This design was run with a modified .lib file in place of the original IHP SG13G2 PDK's. Gate delays, capacitances and power were changed (see the excerpt below), so these are not the results of the original IHP SG13G2. The PDK's .lef, .gds and wire RC files are unchanged.

--- src/rtl/fetch_pkg.sv ---
// fetch_pkg: shared state encoding and length helpers for the instruction fetch stage
package fetch_pkg;
  typedef enum logic [2:0] {S_OP, S_OPW, S_B1W, S_B2W, S_PRES} state_t;
  localparam logic [1:0] LEN1 = 2'd1;
  localparam logic [1:0] LEN2 = 2'd2;
  localparam logic [1:0] LEN3 = 2'd3;
  function automatic logic [1:0] norm_len(input logic [1:0] l);
    return (l == 2'd0) ? LEN1 : l;
  endfunction
endpackage

--- src/rtl/inst_fetch_unit.sv ---
// inst_fetch_unit: fetches opcode plus 0-2 operand bytes and presents the bundle via valid/ready
module inst_fetch_unit
  import fetch_pkg::*;
#(
  parameter logic [15:0] RESET_PC = 16'h0200
) (
  input  logic        clk,
  input  logic        rst_n,
  output logic [15:0] mem_addr,
  output logic        mem_rd,
  input  logic [7:0]  mem_rdata,
  output logic [7:0]  len_opcode,
  input  logic [1:0]  len_in,
  output logic        inst_valid,
  input  logic        inst_ready,
  output logic [7:0]  inst_opcode,
  output logic [7:0]  inst_op1,
  output logic [7:0]  inst_op2,
  output logic [1:0]  inst_len,
  output logic [15:0] inst_pc,
  input  logic        redirect_valid,
  input  logic [15:0] redirect_pc
);
  state_t      state;
  logic [15:0] pc;
  logic [1:0]  len_now;
  logic        rd_op, rd_b1, rd_b2;
  always_comb begin
    len_now    = norm_len(len_in);
    len_opcode = (state == S_OPW) ? mem_rdata : 8'h00;
    rd_op      = state == S_OP;
    rd_b1      = state == S_OPW && len_now != LEN1;
    rd_b2      = state == S_B1W && inst_len == LEN3;
    // a redirect cycle issues no read, and reset forces the bus idle at once
    mem_rd     = rst_n && !redirect_valid && (rd_op || rd_b1 || rd_b2);
    mem_addr   = !mem_rd ? 16'h0000 : rd_op ? pc : rd_b1 ? pc + 16'd1 : pc + 16'd2;
  end
  always_ff @(posedge clk or negedge rst_n) begin
    if (!rst_n) begin
      state       <= S_OP;
      pc          <= RESET_PC;
      inst_valid  <= 1'b0;
      inst_opcode <= 8'h00;
      inst_op1    <= 8'h00;
      inst_op2    <= 8'h00;
      inst_len    <= 2'd0;
      inst_pc     <= 16'h0000;
    end else if (redirect_valid) begin
      state       <= S_OP;
      pc          <= redirect_pc;
      inst_valid  <= 1'b0;
      inst_opcode <= 8'h00;
      inst_op1    <= 8'h00;
      inst_op2    <= 8'h00;
      inst_len    <= 2'd0;
    end else begin
      case (state)
        S_OP: state <= S_OPW;
        S_OPW: begin
          inst_opcode <= mem_rdata;
          inst_len    <= len_now;
          inst_op1    <= 8'h00;
          inst_op2    <= 8'h00;
          if (len_now == LEN1) begin
            state      <= S_PRES;
            inst_valid <= 1'b1;
            inst_pc    <= pc;
            pc         <= pc + 16'd1;
          end else begin
            state <= S_B1W;
          end
        end
        S_B1W: begin
          inst_op1 <= mem_rdata;
          if (inst_len == LEN3) begin
            state <= S_B2W;
          end else begin
            state      <= S_PRES;
            inst_valid <= 1'b1;
            inst_pc    <= pc;
            pc         <= pc + {14'd0, inst_len};
          end
        end
        S_B2W: begin
          inst_op2   <= mem_rdata;
          state      <= S_PRES;
          inst_valid <= 1'b1;
          inst_pc    <= pc;
          pc         <= pc + {14'd0, inst_len};
        end
        S_PRES: begin
          if (inst_ready) begin
            inst_valid <= 1'b0;
            state      <= S_OP;
          end
        end
        default: state <= S_OP;
      endcase
    end
  end
endmodule

--- config.mk ---
export PLATFORM = ihp-sg13g2
export DESIGN_NAME = inst_fetch_unit
export DESIGN_NICKNAME = d
export VERILOG_FILES = /design/src/rtl/fetch_pkg.sv /design/src/rtl/inst_fetch_unit.sv
export SDC_FILE = /design/constraint.sdc
export NUM_CORES = 1
export LEC_CHECK = 0
export BUFFER_PORTS_ARGS = -buffer_cell sg13g2_buf_4
export CAP_MARGIN = 20
export CORE_MARGIN = 20
export CORE_UTILIZATION = 25
export CTS_CLUSTER_DIAMETER = 150
export CTS_CLUSTER_SIZE = 6
export DETAILED_ROUTE_END_ITERATION = 12
export LIB_FILES = /design/modified/sg13g2_stdcell_typ_1p20V_25C.lib
export PLACE_DENSITY_LB_ADDON = 0.2
export SETUP_SLACK_MARGIN = 0.1
export SLEW_MARGIN = 20
export SYNTH_ARGS = -nofsm -noshare
export SYNTH_HDL_FRONTEND = slang
export SYNTH_SLANG_ARGS = --single-unit
--- constraint.sdc ---
create_clock -name clk -period 2.8 [get_ports clk]
set_input_delay 0.56 -clock clk [delete_from_list [all_inputs] [get_ports clk]]
set_output_delay 0.56 -clock clk [all_outputs]
set_load 0.005 [all_outputs]
--- ihp-sg13g2_excerpts/config.mk ---
# Some lines of ihp-sg13g2/config.mk
# The design's config.mk overrides what is set with ?=.
export DONT_USE_CELLS += \
sg13g2_lgcp_1 \
sg13g2_sighold \
sg13g2_slgcp_1 \
sg13g2_dfrbp_2
export IO_PLACER_V ?= Metal2
export IO_PLACER_H ?= Metal3
export CORE_MARGIN ?= 17.5
export PLACE_DENSITY ?= 0.65
export MIN_ROUTING_LAYER    ?= Metal2
export MAX_ROUTING_LAYER    ?= Metal5
--- ihp-sg13g2_excerpts/tech.lef ---
# Some lines of ihp-sg13g2/lef/sg13g2_tech.lef
LAYER Metal1
  TYPE ROUTING ;
  DIRECTION HORIZONTAL ;
  PITCH 0.42 ;
  WIDTH 0.16 ;
END Metal1
LAYER Metal2
  TYPE ROUTING ;
  DIRECTION VERTICAL ;
  PITCH 0.48 ;
  WIDTH 0.20 ;
END Metal2
LAYER Metal3
  TYPE ROUTING ;
  DIRECTION HORIZONTAL ;
  PITCH 0.42 ;
  WIDTH 0.20 ;
END Metal3
LAYER Metal4
  TYPE ROUTING ;
  DIRECTION VERTICAL ;
  PITCH 0.48 ;
  WIDTH 0.20 ;
END Metal4
LAYER Metal5
  TYPE ROUTING ;
  DIRECTION HORIZONTAL ;
  PITCH 0.42 ;
  WIDTH 0.20 ;
END Metal5
# Some lines of ihp-sg13g2/lef/sg13g2_stdcell.lef
SITE CoreSite
  CLASS CORE ;
  SIZE 0.48 BY 3.78 ;
END CoreSite
--- ihp-sg13g2_excerpts/setRC.tcl ---
# Some lines of ihp-sg13g2/setRC.tcl
# Resistance in kohm and capacitance in pF, per um of wire. Final timing uses extracted values instead.
set_layer_rc -layer Metal2 -resistance 2.53519E-03 -capacitance 1.69121E-04
set_layer_rc -layer Metal3 -resistance 1.54329E-03 -capacitance 1.82832E-04
set_layer_rc -layer Metal4 -resistance 6.31424E-04 -capacitance 1.66454E-04
set_layer_rc -layer Metal5 -resistance 6.84051E-04 -capacitance 8.57431E-05
set_wire_rc -signal -resistance 2.07259E-03 -capacitance 1.73072E-04
set_wire_rc -clock -resistance 2.48603E-03 -capacitance 1.44812E-04
--- ihp-sg13g2_excerpts/modified/cells.lib ---
/* Modified .lib (not the original IHP SG13G2 values) */
/* Excerpt of the modified library that the flow read. Cells: for some kinds of gate, the type with
   the most total area after synthesis of the first run. It also covers part of the worst setup path
   after synthesis of the first run. Delay tables are given for some arcs of that path, cut to the
   rows and columns near its slews and loads. Further tables are examples, with their first few
   index points only. Other cells, attributes and tables are omitted. */
/* /design/modified/sg13g2_stdcell_typ_1p20V_25C.lib (modified) */
library (sg13g2_stdcell_typ_1p20V_25C) {
  delay_model : table_lookup;
  capacitive_load_unit (1,pf);
  leakage_power_unit : "1pW";
  time_unit : "1ns";
  voltage_unit : "1V";
  nom_voltage : 1.2;
  power_lut_template (POWER_7x7ds1) {
    variable_1 : input_transition_time;
    variable_2 : total_output_net_capacitance;
  }
  lu_table_template (TIMING_DELAY_7x7ds1) {
    variable_1 : input_net_transition;
    variable_2 : total_output_net_capacitance;
  }
  power_lut_template (passive_POWER_7x1ds1) {
    variable_1 : input_transition_time;
  }
  cell (sg13g2_a21oi_1) {
    area : 9.072;
    cell_leakage_power : 132.793;
    pin (Y) {
      direction : "output";
      function : "!((A1*A2)+B1)";
      max_capacitance : 0.3;
      timing () {
        related_pin : "A2";
        timing_sense : negative_unate;
        timing_type : combinational;
        cell_rise (TIMING_DELAY_7x7ds1) {
          index_1 ("0.0186, 0.0966");
          index_2 ("0.001, 0.0234, 0.039");
          values ( \
            "0.0686819, 0.233064, 0.345997", \
            "0.103906, 0.274546, 0.387656" \
          );
        }
      }
    }
    pin (A1) {
      direction : "input";
      capacitance : 0.00373726;
    }
    pin (A2) {
      direction : "input";
      capacitance : 0.00378137;
    }
    pin (B1) {
      direction : "input";
      capacitance : 0.00356908;
    }
  }
  cell (sg13g2_and2_1) {
    area : 9.072;
    cell_leakage_power : 108.712;
    pin (X) {
      direction : "output";
      function : "(A*B)";
      max_capacitance : 0.3;
      timing () {
        related_pin : "B";
        timing_sense : positive_unate;
        timing_type : combinational;
        cell_rise (TIMING_DELAY_7x7ds1) {
          index_1 ("0.0966, 0.174, 0.3294");
          index_2 ("0.001, 0.0234");
          values ( \
            "0.0987285, 0.166272", \
            "0.119174, 0.187879", \
            "0.148666, 0.219819" \
          );
        }
      }
    }
    pin (A) {
      direction : "input";
      capacitance : 0.00302565;
    }
    pin (B) {
      direction : "input";
      capacitance : 0.00301798;
    }
  }
  cell (sg13g2_buf_2) {
    area : 9.072;
    cell_leakage_power : 183.36;
    pin (X) {
      direction : "output";
      function : "A";
      max_capacitance : 0.6;
      timing () {
        related_pin : "A";
        timing_sense : positive_unate;
        timing_type : combinational;
        cell_rise (TIMING_DELAY_7x7ds1) {
          index_1 ("0.0186, 0.0966, 0.174");
          index_2 ("0.001, 0.0468");
          values ( \
            "0.0773743, 0.174159", \
            "0.129042, 0.227318", \
            "0.162472, 0.262792" \
          );
        }
      }
    }
    pin (A) {
      direction : "input";
      capacitance : 0.00385031;
    }
  }
  cell (sg13g2_buf_8) {
    area : 23.5872;
    pin (X) {
      direction : "output";
      function : "A";
      max_capacitance : 2.4;
      timing () {
        related_pin : "A";
        timing_sense : positive_unate;
        timing_type : combinational;
        cell_rise (TIMING_DELAY_7x7ds1) {
          index_1 ("0.0186, 0.0966, 0.174");
          index_2 ("0.001, 0.1872");
          values ( \
            "0.0771012, 0.177621", \
            "0.129276, 0.231419", \
            "0.163221, 0.268073" \
          );
        }
      }
    }
    pin (A) {
      direction : "input";
      capacitance : 0.0125917;
    }
  }
  cell (sg13g2_dfrbpq_1) {
    area : 48.9888;
    cell_leakage_power : 556.462;
    pin (Q) {
      direction : "output";
      function : "IQ";
      max_capacitance : 0.3;
      timing () {
        related_pin : "CLK";
        timing_sense : non_unate;
        timing_type : rising_edge;
        cell_rise (TIMING_DELAY_7x7ds1) {
          index_1 ("0.0186, 0.0966");
          index_2 ("0.001, 0.0234");
          values ( \
            "0.275109, 0.389939", \
            "0.341234, 0.457076" \
          );
        }
      }
    }
    pin (CLK) {
      direction : "input";
      capacitance : 0.00415452;
      internal_power () {
        rise_power (passive_POWER_7x1ds1) {
          index_1 ("0.0186, 0.0966, 0.174");
          values ( \
            "0.0118201, 0.0114067, 0.011435" \
          );
        }
      }
    }
    pin (D) {
      direction : "input";
      capacitance : 0.00212943;
    }
    pin (RESET_B) {
      direction : "input";
      capacitance : 0.00762999;
    }
    ff (IQ,IQN) {
      clear : "RESET_B'";
      clocked_on : "CLK";
      next_state : "D";
    }
  }
  cell (sg13g2_inv_1) {
    area : 5.4432;
    cell_leakage_power : 38.432;
    pin (Y) {
      direction : "output";
      function : "!(A)";
      max_capacitance : 0.3;
      timing () {
        related_pin : "A";
        timing_sense : negative_unate;
        timing_type : combinational;
        cell_rise (TIMING_DELAY_7x7ds1) {
          index_1 ("0.0186, 0.0966, 0.174");
          index_2 ("0.001, 0.0234");
          values ( \
            "0.0217986, 0.0899907", \
            "0.0422234, 0.135022", \
            "0.0524269, 0.170692" \
          );
        }
      }
    }
    pin (A) {
      direction : "input";
      capacitance : 0.00398576;
    }
  }
  cell (sg13g2_mux2_1) {
    area : 18.144;
    cell_leakage_power : 165.047;
    pin (X) {
      direction : "output";
      function : "(!S*A0)+(S*A1)";
      max_capacitance : 0.3;
      timing () {
        related_pin : "A0";
        timing_sense : positive_unate;
        timing_type : combinational;
        cell_rise (TIMING_DELAY_7x7ds1) {
          index_1 ("0.0186, 0.0966, 0.174");
          index_2 ("0.001, 0.0234, 0.039");
          values ( \
            "0.1112, 0.2106, 0.27308", \
            "0.161187, 0.261055, 0.32367", \
            "0.195202, 0.296327, 0.359144" \
          );
        }
      }
    }
    pin (A0) {
      direction : "input";
      capacitance : 0.00378155;
    }
    pin (A1) {
      direction : "input";
      capacitance : 0.00392307;
    }
    pin (S) {
      direction : "input";
      capacitance : 0.00686842;
    }
  }
  cell (sg13g2_nand2_1) {
    area : 7.2576;
    cell_leakage_power : 75.5584;
    pin (Y) {
      direction : "output";
      function : "!(A*B)";
      max_capacitance : 0.3;
      internal_power () {
        related_pin : "B";
        rise_power (POWER_7x7ds1) {
          index_1 ("0.0186, 0.0966");
          index_2 ("0.001, 0.0234");
          values ( \
            "0.00247441, 0.00266157", \
            "0.0022809, 0.00248889" \
          );
        }
      }
    }
    pin (A) {
      direction : "input";
      capacitance : 0.00378057;
    }
    pin (B) {
      direction : "input";
      capacitance : 0.00390134;
    }
  }
  cell (sg13g2_nand3_1) {
    area : 9.072;
    pin (Y) {
      direction : "output";
      function : "!(A*B*C)";
      max_capacitance : 0.3;
      timing () {
        related_pin : "C";
        timing_sense : negative_unate;
        timing_type : combinational;
        cell_fall (TIMING_DELAY_7x7ds1) {
          index_1 ("0.0966, 0.174");
          index_2 ("0.001, 0.0234");
          values ( \
            "0.0878665, 0.237189", \
            "0.105882, 0.265194" \
          );
        }
      }
    }
    pin (A) {
      direction : "input";
      capacitance : 0.0037725;
    }
    pin (B) {
      direction : "input";
      capacitance : 0.00394243;
    }
    pin (C) {
      direction : "input";
      capacitance : 0.00390271;
    }
  }
  cell (sg13g2_nor2_1) {
    area : 7.2576;
    cell_leakage_power : 71.3142;
    pin (Y) {
      direction : "output";
      function : "!(A+B)";
      max_capacitance : 0.3;
      timing () {
        related_pin : "A";
        timing_sense : negative_unate;
        timing_type : combinational;
        cell_rise (TIMING_DELAY_7x7ds1) {
          index_1 ("0.0186, 0.0966");
          index_2 ("0.001, 0.0234, 0.039");
          values ( \
            "0.0574686, 0.236896, 0.359894", \
            "0.0898865, 0.279535, 0.402946" \
          );
        }
      }
      internal_power () {
        related_pin : "B";
        rise_power (POWER_7x7ds1) {
          index_1 ("0.0186, 0.0966");
          index_2 ("0.001, 0.0234, 0.039");
          values ( \
            "0.00249055, 0.00295639, 0.00295918", \
            "0.00239755, 0.00267397, 0.00271358" \
          );
        }
      }
    }
    pin (A) {
      direction : "input";
      capacitance : 0.0044698;
    }
    pin (B) {
      direction : "input";
      capacitance : 0.00429102;
    }
  }
  cell (sg13g2_o21ai_1) {
    area : 9.072;
    cell_leakage_power : 78.5168;
    pin (Y) {
      direction : "output";
      function : "!((A1+A2)*B1)";
      max_capacitance : 0.3;
      timing () {
        related_pin : "A1";
        timing_sense : negative_unate;
        timing_type : combinational;
        cell_rise (TIMING_DELAY_7x7ds1) {
          index_1 ("0.0186, 0.0966");
          index_2 ("0.001, 0.0234, 0.039");
          values ( \
            "0.0875624, 0.292951, 0.433589", \
            "0.124906, 0.335402, 0.47641" \
          );
        }
      }
    }
    pin (A1) {
      direction : "input";
      capacitance : 0.00364127;
    }
    pin (A2) {
      direction : "input";
      capacitance : 0.00360785;
    }
    pin (B1) {
      direction : "input";
      capacitance : 0.0034664;
    }
  }
  cell (sg13g2_or3_1) {
    area : 12.7008;
    cell_leakage_power : 123.142;
    pin (X) {
      direction : "output";
      function : "(A+B+C)";
      max_capacitance : 0.3;
      timing () {
        related_pin : "B";
        timing_sense : positive_unate;
        timing_type : combinational;
        cell_fall (TIMING_DELAY_7x7ds1) {
          index_1 ("0.174, 0.3294");
          index_2 ("0.001, 0.0234, 0.039");
          values ( \
            "0.200201, 0.287027, 0.330531", \
            "0.236335, 0.32692, 0.370993" \
          );
        }
      }
    }
    pin (A) {
      direction : "input";
      capacitance : 0.00300931;
    }
    pin (B) {
      direction : "input";
      capacitance : 0.00293205;
    }
    pin (C) {
      direction : "input";
      capacitance : 0.00278757;
    }
  }
  cell (sg13g2_xnor2_1) {
    area : 14.5152;
    cell_leakage_power : 138.285;
    pin (Y) {
      direction : "output";
      function : "!(A^B)";
      max_capacitance : 0.3;
      timing () {
        related_pin : "A";
        timing_sense : non_unate;
        timing_type : combinational;
        cell_rise (TIMING_DELAY_7x7ds1) {
          index_1 ("0.0186, 0.0966, 0.174");
          index_2 ("0.001, 0.0234");
          values ( \
            "0.0669072, 0.22929", \
            "0.100783, 0.268857", \
            "0.121828, 0.303031" \
          );
        }
      }
    }
    pin (A) {
      direction : "input";
      capacitance : 0.00663371;
    }
    pin (B) {
      direction : "input";
      capacitance : 0.00600421;
    }
  }
}
# results with the modified .lib
* Cells and area after synthesis of the first run, for the excerpt's cell types *
instances and area
  library cell      number  area of all instances (µm²)
  dfrbpq_1          62      3037.3
  nand2_1           55      399.2
  nor2_1            39      283.0
  nand3_1           28      254.0
  o21ai_1           28      254.0
  a21oi_1           26      235.9
  xnor2_1           14      203.2
  inv_1             31      168.7
  mux2_1            9       163.3
  buf_2             14      127.0
  or3_1             6       76.2
  buf_8             2       47.2
  and2_1            3       27.2
  other types (21)  123     1347.3
  all cells         440     6623.6

* Cell delays on the worst setup path before layout of the first run *
Ideal clock, no wire load.

start of the path
  kind = flip-flop to output port
  launch clock arrival = 0.0000 ns

arc by arc
  library cell  arc     transitions  input slew (ns)  output load (pF)  cell delay (ns)
  dfrbpq_1      CLK->Q  rise->rise   0.0000           0.0128            0.3197
  buf_8         A->X    rise->rise   0.1099           0.0368            0.1548
  and4_1        D->X    rise->rise   0.0491           0.0034            0.1546
  buf_1         A->X    rise->rise   0.0435           0.0195            0.1581
  and2_1        B->X    rise->rise   0.1219           0.0039            0.1142
  buf_2         A->X    rise->rise   0.0373           0.0363            0.1647
  nand3_1       C->Y    rise->fall   0.1159           0.0188            0.2131
  or3_1         B->X    fall->fall   0.1952           0.0037            0.2158
  a21oi_1       A2->Y   fall->rise   0.0441           0.0050            0.1099

at the end point
  arrival time = 1.6049 ns
  data required time = 2.2400 ns
  path slack = 0.6351 ns

# results with the modified .lib
==> key figures, run 1 <==
Placement
  – Placed cell areas: between 0.008 and 0.009 mm²
  – Final GP Congestion: 0.5588
  – Port Buffers: 97
  – DP HPWL: around 14 mm
  – Pre-CTS setup slack: ~0.19 ns

Logic synthesis
  – Yosys warnings: 1
  – Seq/Total Area, Yosys: 0.4586
  – Cell count after synthesis: 440
  – Mapped cell area: 0.006624 mm²
  – Cell variety after synth: 34
  – Register bit total from synthesis: 62
  – Mean Syn Cell Area: about 15 µm²
  – Syn_nets: 470

Worst setup path
  – Kind of critical path: flop to output pin
  – CP Max Fanout: 8
  – Slowest Stage Delay on Critical Path: 0.40 ns
  – Top Family by Delay on Critical Path: compound AO/OA/AOI/OAI gates
  – Slowest cell on crit path: dfrbpq_2
  – Req. time, crit path: about 2.2 ns
  – Worst Setup Start Kind: flop
  – Buf+Inv Stages, Crit Path: 3
  – Worst EP arrival: about 2.2 ns
  – Worst-path cell chain: inv_2 -> o21ai_1 -> buf_4 -> nand4_1 -> o21ai_1 -> a21oi_2 -> buf_4
  – Worst setup EP type: output pin

Pwr
  – NetSw: 833.0 µW
  – Sw frac: 0.2077
  – Internal: approximately 3.2 mW
  – LEAKAGE: around 800 nW
  – PwrDens: between 400 and 500 mW/mm²
  – Clock Power Share: 0.436
  – Max VDD drop: 5.528 mV
  – Part of the total power dissipated in combinational logic: 0.178
  – Flop pwr share: 0.386

Layout
  – Most common cell after layout, fill and taps aside: buf_4
  – Most frequent cells in the layout: 98 x buf_4, 74 x buf_1, 54 x nand2_1, 53 x dfrbpq_1, 31 x inv_1
  – Area grow syn2layout: 40.24%
  – Layout cell share with drive strength beyond 1: 0.2661
  – Ant. Diodes: 0
  – Final nets: between 600 and 700
  – Fin area: slightly above 0.009 mm²

Detailed routing
  – Routed vias: between 3,000 and 4,000
  – Routed WL per cell: 29.08 µm
  – # DRC: 0
  – Drt total wl: about 18 mm
  – First drt pass iteration count: 4
  – WL Metal2: 9.068 mm
  – Drt via density: ~5.9
  – Routed wl Metal4: 237 µm
  – Iteration-0 DRC count of the detailed router: between 100 and 150
  – Metal3 routed WL: slightly above 8 mm
  – Post-DRT Antenna Nets: 0

Timing
  – Slew Limit Fails: 0
  – Worst slew pin tran: ~0.53 ns
  – Endpoints failing hold: 0
  – Tmin final: approximately 2.8 ns
  – Unrepaired setup endpoints after global routing: true
  – Final Worst Setup Slack: 0.04568 ns
  – Slew margin rel.: 0.7891
  – Setup violations, final: 0
  – Final setup skew: a little over 0.02 ns
  – Period utilization: 0.9837
  – Highest clock rate: between 0.3 and 0.4 GHz
  – Pins over their fanout limit: 1

Floorplan
  – Die Width: slightly above 200 µm
  – Die area: about 0.041 mm²
  – Tapcells: 0
  – Site Rows: 42
  – Initial core utilization: 0.2572
  – Die Ht: approximately 200 µm
  – Core Footprint: approximately 0.026 mm²
  – I/O pin total: just under 100

GRT
  – Antenna violations before repair: 0
  – GR Overflow Total: 0
  – Largest net degree at the start of global routing: 17
  – Vias in the first global route: approximately 3,800
  – First-pass GRT wire length: 26.91 mm
  – Total GRT Usage: 0.05811

Clock tree
  – Root buf cell: buf_8
  – Sink Count: slightly above 60
  – Clk Latency, worst-skew pair: about 0.53 ns
  – CTS max path bufs: 2
  – Hold bufs inserted after CTS: 0
  – Clk slew on worst S/H paths: about 0.050 ns
  – CTS HTree Levels: 4
  – CTS tree: built
  – TritonCTS Buffers: 17

Run status
  – Failing checks: fanout limit
  – Status: finished with violations

Hold path
  – HP Class: input port to flop

Job
  – Max Cap Viol: 0
final timing paths:
path	slack (ns)	depth (start not counted)	endpoint	start
worst max-delay path	0.05	7	mem_addr[15]	state[0]
worst min-delay path	0.28	2	inst_len[1]	redirect_valid
worst max register to register	0.47	6	pc[11]	pc[4]
worst min register to register	0.51	2	inst_pc[11]	inst_pc[11]
max in group asynchronous	1.04	4	inst_op1[4]	rst_n
min in group asynchronous	0.41	1	pc[10]	rst_n
metal layers:
| metal | up-vias | global-route usage | part of all wire |
|---|---|---|---|
| Metal5 | - | 0 | 0 |
| Metal4 | 0 | 0.0004279 | 0.013 |
| Metal3 | 53 | 0.09866 | 0.47 |
| Metal2 | 1652 | 0.1372 | 0.52 |
| Metal1 | 1881 | - | - |
repair_timing:
action	CTS	global route
pin swaps	14	9
setup buffers	11	11
setup endpoints to repair	23	16
cloned	0	0
gates resized for setup	38	5
power groups by stage:
| stage | registers [mW] | logic [mW] | clock network [mW] |
|---|---|---|---|
| floorplan | 1.54 | 0.308 | 0 |
| global placement | 1.57 | 0.653 | 0 |
| detailed placement | 1.57 | 0.655 | 0 |
| CTS | 1.56 | 0.701 | 1.77 |
| global route | 1.56 | 0.773 | 1.82 |
| finish | 1.55 | 0.714 | 1.75 |
synth_stat cells:
library cell	number	area, µm²
buf_1	16	116.1
nor4_2	1	21.77
and3_1	2	25.40
nor3_2	2	32.66
mux2_1	9	163.3
nor2b_2	1	12.70
nand2_1	55	399.2
nand4_1	10	108.9
nand2b_1	10	90.72
a221oi_1	7	101.6
buf_4	3	43.55
o21ai_1	28	254.0
or2_1	8	72.58
nor4_1	3	32.66
or4_1	3	43.55
and4_1	1	14.52
nand3_1	28	254.0
inv_1	31	168.7
nor2_2	2	21.77
buf_2	14	127.0
mux2_2	1	19.96
nor3_1	8	72.58
nand3b_1	8	101.6
nor2b_1	8	72.58
xnor2_1	14	203.2
a21oi_1	26	235.9
xor2_1	7	101.6
and2_1	3	27.22
a21o_1	1	12.70
a22oi_1	21	227.8
nor2_1	39	283.0
buf_8	2	47.17
dfrbpq_1	62	3037
or3_1	6	76.20
cell families after synthesis:
kind of cell	Yosys count	share of synthesized area
xor gates and xnor gates	21	0.04602
buffers and inverters	66	0.07588
and+or+nand+nor	198	0.2663
DFF	62	0.4586
muxes	10	0.02767
AOI/OAI and AO/OA	83	0.1256
metrics by stage:
stage / hold slack (ns) / utilization / instances / TNS [ns] / total power, mW
2_1_floorplan: 0.4662 / - / 440 / 0 / 1.852
3_3_place_gp: 0.4877 / 0.3171 / 564 / 0 / 2.223
3_5_place_dp: 0.4909 / 0.3171 / 564 / 0 / 2.228
4_1_cts: 0.2570 / 0.3568 / 594 / 0 / 4.028
5_1_grt: 0.2335 / 0.3607 / 605 / -0.4622 / 4.156
6_report: 0.2767 / 0.3607 / 605 / 0 / 4.011
flip-flops by register name (all words and copies together), names as in the netlist:
register,count
pc,16
inst_opcode,8
inst_op2,8
inst_len,2
inst_valid,1
inst_op1,8
inst_pc,16
state,3
area by class of cell:
type                    count  area, µm²
clock buffers              17      749.3
clock inverters             2      10.89
fillers                  1689      16470
inverters                  31      172.4
multi-input cells         312       3153
flip-flops and latches     62       3054
repair buffers            181       2150
Power figures use the tool's default switching activity.
==> run 2: changes to the inputs <==
--- a/config.mk
+++ b/config.mk
@@ -9,11 +9,13 @@
 export CAP_MARGIN = 20
 export CORE_MARGIN = 20
 export CORE_UTILIZATION = 25
+export CTS_BUF_LIST = sg13g2_buf_8
 export CTS_CLUSTER_DIAMETER = 150
 export CTS_CLUSTER_SIZE = 6
 export DETAILED_ROUTE_END_ITERATION = 12
 export LIB_FILES = /design/modified/sg13g2_stdcell_typ_1p20V_25C.lib
 export PLACE_DENSITY_LB_ADDON = 0.2
+export RECOVER_POWER = 100
 export SETUP_SLACK_MARGIN = 0.1
 export SLEW_MARGIN = 20
 export SYNTH_ARGS = -nofsm -noshare
==> constraint.sdc (replaced) <==
create_clock -name clk -period 2.8 [get_ports clk]
set_input_delay 0.7 -clock clk [delete_from_list [all_inputs] [get_ports clk]]
set_output_delay 0.7 -clock clk [all_outputs]
set_load 0.005 [all_outputs]
# results with the modified .lib
==> run 2 against run 1 <==
The flow finishes with violations (fanout limit, setup timing). Die area unchanged. Clock power fell by 44%. First-iteration DRC count grew 83%. Worst hold slack improved by 0.21 ns. Cell count fell by 1.2%. Global-route usage about the same. Fmax decreased by 2.6%. Combinational power down 7.3%. Largest power group is now sequential cells. Via count decreased by 0.45%. Clock skew fell by 0.016 ns. Register-to-register slack got worse by 0.12 ns. Critical path depth grew 1.
==> key figures, run 2 (synthesis gave the netlist of run 1 again) <==
Detailed routing
  – # DRC: 0 (unchanged)
  – Routed wl Metal4: 388 µm (was 237 µm)
  – First drt pass iteration count: 4 (unchanged)
  – Drt via density: 5.970 (was 5.927)
  – WL Metal2: 9.213 mm (was 9.068 mm)
  – Routed WL per cell: 29.92 µm (was 29.08 µm)
  – Metal3 routed WL: 8.292 mm (was 8.287 mm)
  – Post-DRT Antenna Nets: 0 (unchanged)
  – Drt total wl: 17.89 mm (was 17.59 mm)
  – Routed vias: 3,570 (was 3,586)
  – Iteration-0 DRC count of the detailed router: 242 (was 132)

Worst setup path
  – Worst R2R Start: state[2] (was pc[4])
  – Worst R2R End: pc[1] (was pc[11])
  – Req. time, crit path: 2.10 ns (was 2.24 ns)
  – Worst Setup Start Kind: input port (was flop)
  – Kind of critical path: input port to output pin (was flop to output pin)
  – R2R setup slack: 0.35 ns (was 0.47 ns)
  – Worst setup EP type: output pin (unchanged)
  – Reg2Reg Depth: 7 (was 6)
  – Worst EP arrival: 2.13 ns (was 2.19 ns)
  – CP Max Fanout: 6 (was 8)

Hold path
  – HP Class: flop to flop (was input port to flop)
  – HP Start: inst_pc[8] (was redirect_valid)
  – Worst Hold Path EP: inst_pc[8] (was inst_len[1])
  – Hold path depth: 2 (unchanged)

Pwr
  – PwrDens: 360.9 mW/mm² (was 431.8 mW/mm²)
  – LEAKAGE: 804.9 nW (was 803.9 nW)
  – Max VDD drop: 12.61 mV (was 5.528 mV)

Layout
  – Area grow syn2layout: 33.25% (was 40.24%)
  – Top Registers: inst_pc (16), pc (16) (unchanged)
  – Fin cells: 598 (was 605)
  – Multi-input gate area: 0.003132 mm² (was 0.003153 mm²)
  – Fin area: 0.008827 mm² (was 0.009290 mm²)
  – Fill cell count: 1,713 (was 1,689)
  – Most common cell after layout, fill and taps aside: buf_1 (was buf_4)
  – Ant. Diodes: 0 (unchanged)
  – Most frequent cells in the layout: 71 x buf_1, 55 x nand2_1, 54 x dfrbpq_1, 52 x buf_4, 43 x dlygate4sd2_1 (was 98 x buf_4, 74 x buf_1, 54 x nand2_1, 53 x dfrbpq_1, 31 x inv_1)
  – Final core occ: 0.3427 (was 0.3607)
  – Register area: 0.003052 mm² (was 0.003054 mm²)
  – Final nets: 628 (was 635)
  – Layout cell share with drive strength beyond 1: 0.1739 (was 0.2661)

Timing
  – Slew Limit Fails: 0 (unchanged)
  – Final setup skew: 0.004646 ns (was 0.02077 ns)
  – Setup violations, final: 5 (was 0)
  – Period utilization: 1.010 (was 0.9837)
  – Endpoints failing hold: 0 (unchanged)
  – Pins over their fanout limit: 1 (unchanged)
  – Setup TNS: -0.07459 ns (was 0 ns)
  – Tmin final: 2.827 ns (was 2.754 ns)
  – Final Worst Setup Slack: -0.02719 ns (was 0.04568 ns)
  – Highest clock rate: 0.3537 GHz (was 0.3631 GHz)
  – Slew margin rel.: 0.7641 (was 0.7891)
  – Unrepaired setup endpoints after global routing: true (unchanged)
  – Worst slew pin tran: 0.5915 ns (was 0.5289 ns)

Clock tree
  – Clk slew on worst S/H paths: 0.05 ns (about the same)
  – Root buf cell: buf_8 (unchanged)
  – CTS HTree Levels: 4 (unchanged)
  – TritonCTS Buffers: 17 (unchanged)
  – CTS max path bufs: 2 (unchanged)
  – Clk Latency, worst-skew pair: 0.38 ns (was 0.53 ns)
  – Sink Count: 62 (unchanged)
  – CTS tree: built (unchanged)

GRT
  – Vias in the first global route: 3,743 (was 3,845)
  – First-pass GRT wire length: 26.50 mm (was 26.91 mm)
  – Largest net degree at the start of global routing: 17 (unchanged)
  – Total GRT Usage: 0.05775 (was 0.05811)
  – GR Overflow Total: 0 (unchanged)
  – Antenna violations before repair: 0 (unchanged)

Placement
  – Port Buffers: 97 (unchanged)
  – Placed cell areas: 0.008201 mm² (was 0.008167 mm²)
  – Final GP Congestion: 0.5629 (was 0.5588)
  – Pre-CTS setup slack: -0.07929 ns (was 0.1917 ns)
  – DP HPWL: 14.26 mm (was 13.95 mm)
  – Placed insts: 569 (was 564)

Floorplan
  – Core Footprint: 0.02576 mm² (unchanged)
  – Die Ht: 202.8 µm (unchanged)
  – I/O pin total: 98 (unchanged)
  – Die area: 0.04112 mm² (unchanged)
  – Initial core utilization: 0.2572 (unchanged)
  – Tapcells: 0 (unchanged)
  – Site Rows: 42 (unchanged)
  – Die Width: 202.8 µm (unchanged)

Job
  – Max Cap Viol: 0 (unchanged)

Run status
  – Status: finished with violations (unchanged)
  – Failing checks: fanout limit, setup timing (was fanout limit)
==> run 2: cell count changes in the layout (fill, tap and decap cells not counted), sizes merged <==
cell / previous run / this run
buf: 198 / 148
dlygate4sd2: 0 / 43
==> run 2: how the worst max path moves through the flow <==
| stage | from | endpoint | slack [ns] | cells past startpoint |
|---|---|---|---|---|
| 3_5_place_dp | len_in[1] | mem_addr[15] | -0.08 | 8 |
| 3_3_place_gp | len_in[1] | mem_addr[15] | -0.03 | 8 |
| 4_1_cts | len_in[1] | mem_addr[14] | -0.04 | 8 |
| 2_1_floorplan | len_in[1] | mem_addr[15] | 0.42 | 6 |
| 6_report | len_in[1] | mem_addr[14] | -0.03 | 8 |
| 5_1_grt | len_in[1] | mem_addr[14] | -0.14 | 8 |
==> run 2: layer usage <==
metal | vias up | track usage | part of all wire
Metal1 | 1868 | - | -
Metal3 | 50 | 0.09833 | 0.46
Metal2 | 1652 | 0.1362 | 0.51
Metal5 | - | 0 | 0
Metal4 | 0 | 0.0003209 | 0.022
==> run 2: critical path, cell delays in order <==
cell and delay [ns]:
buf_8 0.08, nor2b_1 0.10, o21ai_1 0.20, buf_2 0.25
nand4_1 0.28, xnor2_1 0.20, nor2_1 0.14, buf_4 0.18
==> run 2: through the flow <==
step | hold slack [ns] | power, mW
2_1_floorplan | 0.4662 | 1.852
3_3_place_gp | 0.4849 | 2.226
3_5_place_dp | 0.4937 | 2.232
4_1_cts | 0.5188 | 3.230
5_1_grt | 0.5154 | 3.304
6_report | 0.4901 | 3.186
==> run 2: layout make-up <==
type / count / area share
multi-input cells: 312 / 0.3548
flip-flops and latches: 62 / 0.3457
repair buffers: 174 / 0.2335
clock buffers: 17 / 0.04543
inverters: 31 / 0.01932
clock inverters: 2 / 0.001233
==> run 2: where the power goes <==
part	switching, mW	total (mW)	internal [mW]
registers	0.0634	1.54	1.47
logic	0.301	0.662	0.361
clock network	0.336	0.988	0.651
==> run 2: repair_timing <==
item / in CTS / in global routing
setup buffers: 3 / 7
endpoints found under the setup margin: 23 / 24
hold buffers: 0 / 0
pin swaps: 3 / 16
resized for setup: 12 / 23
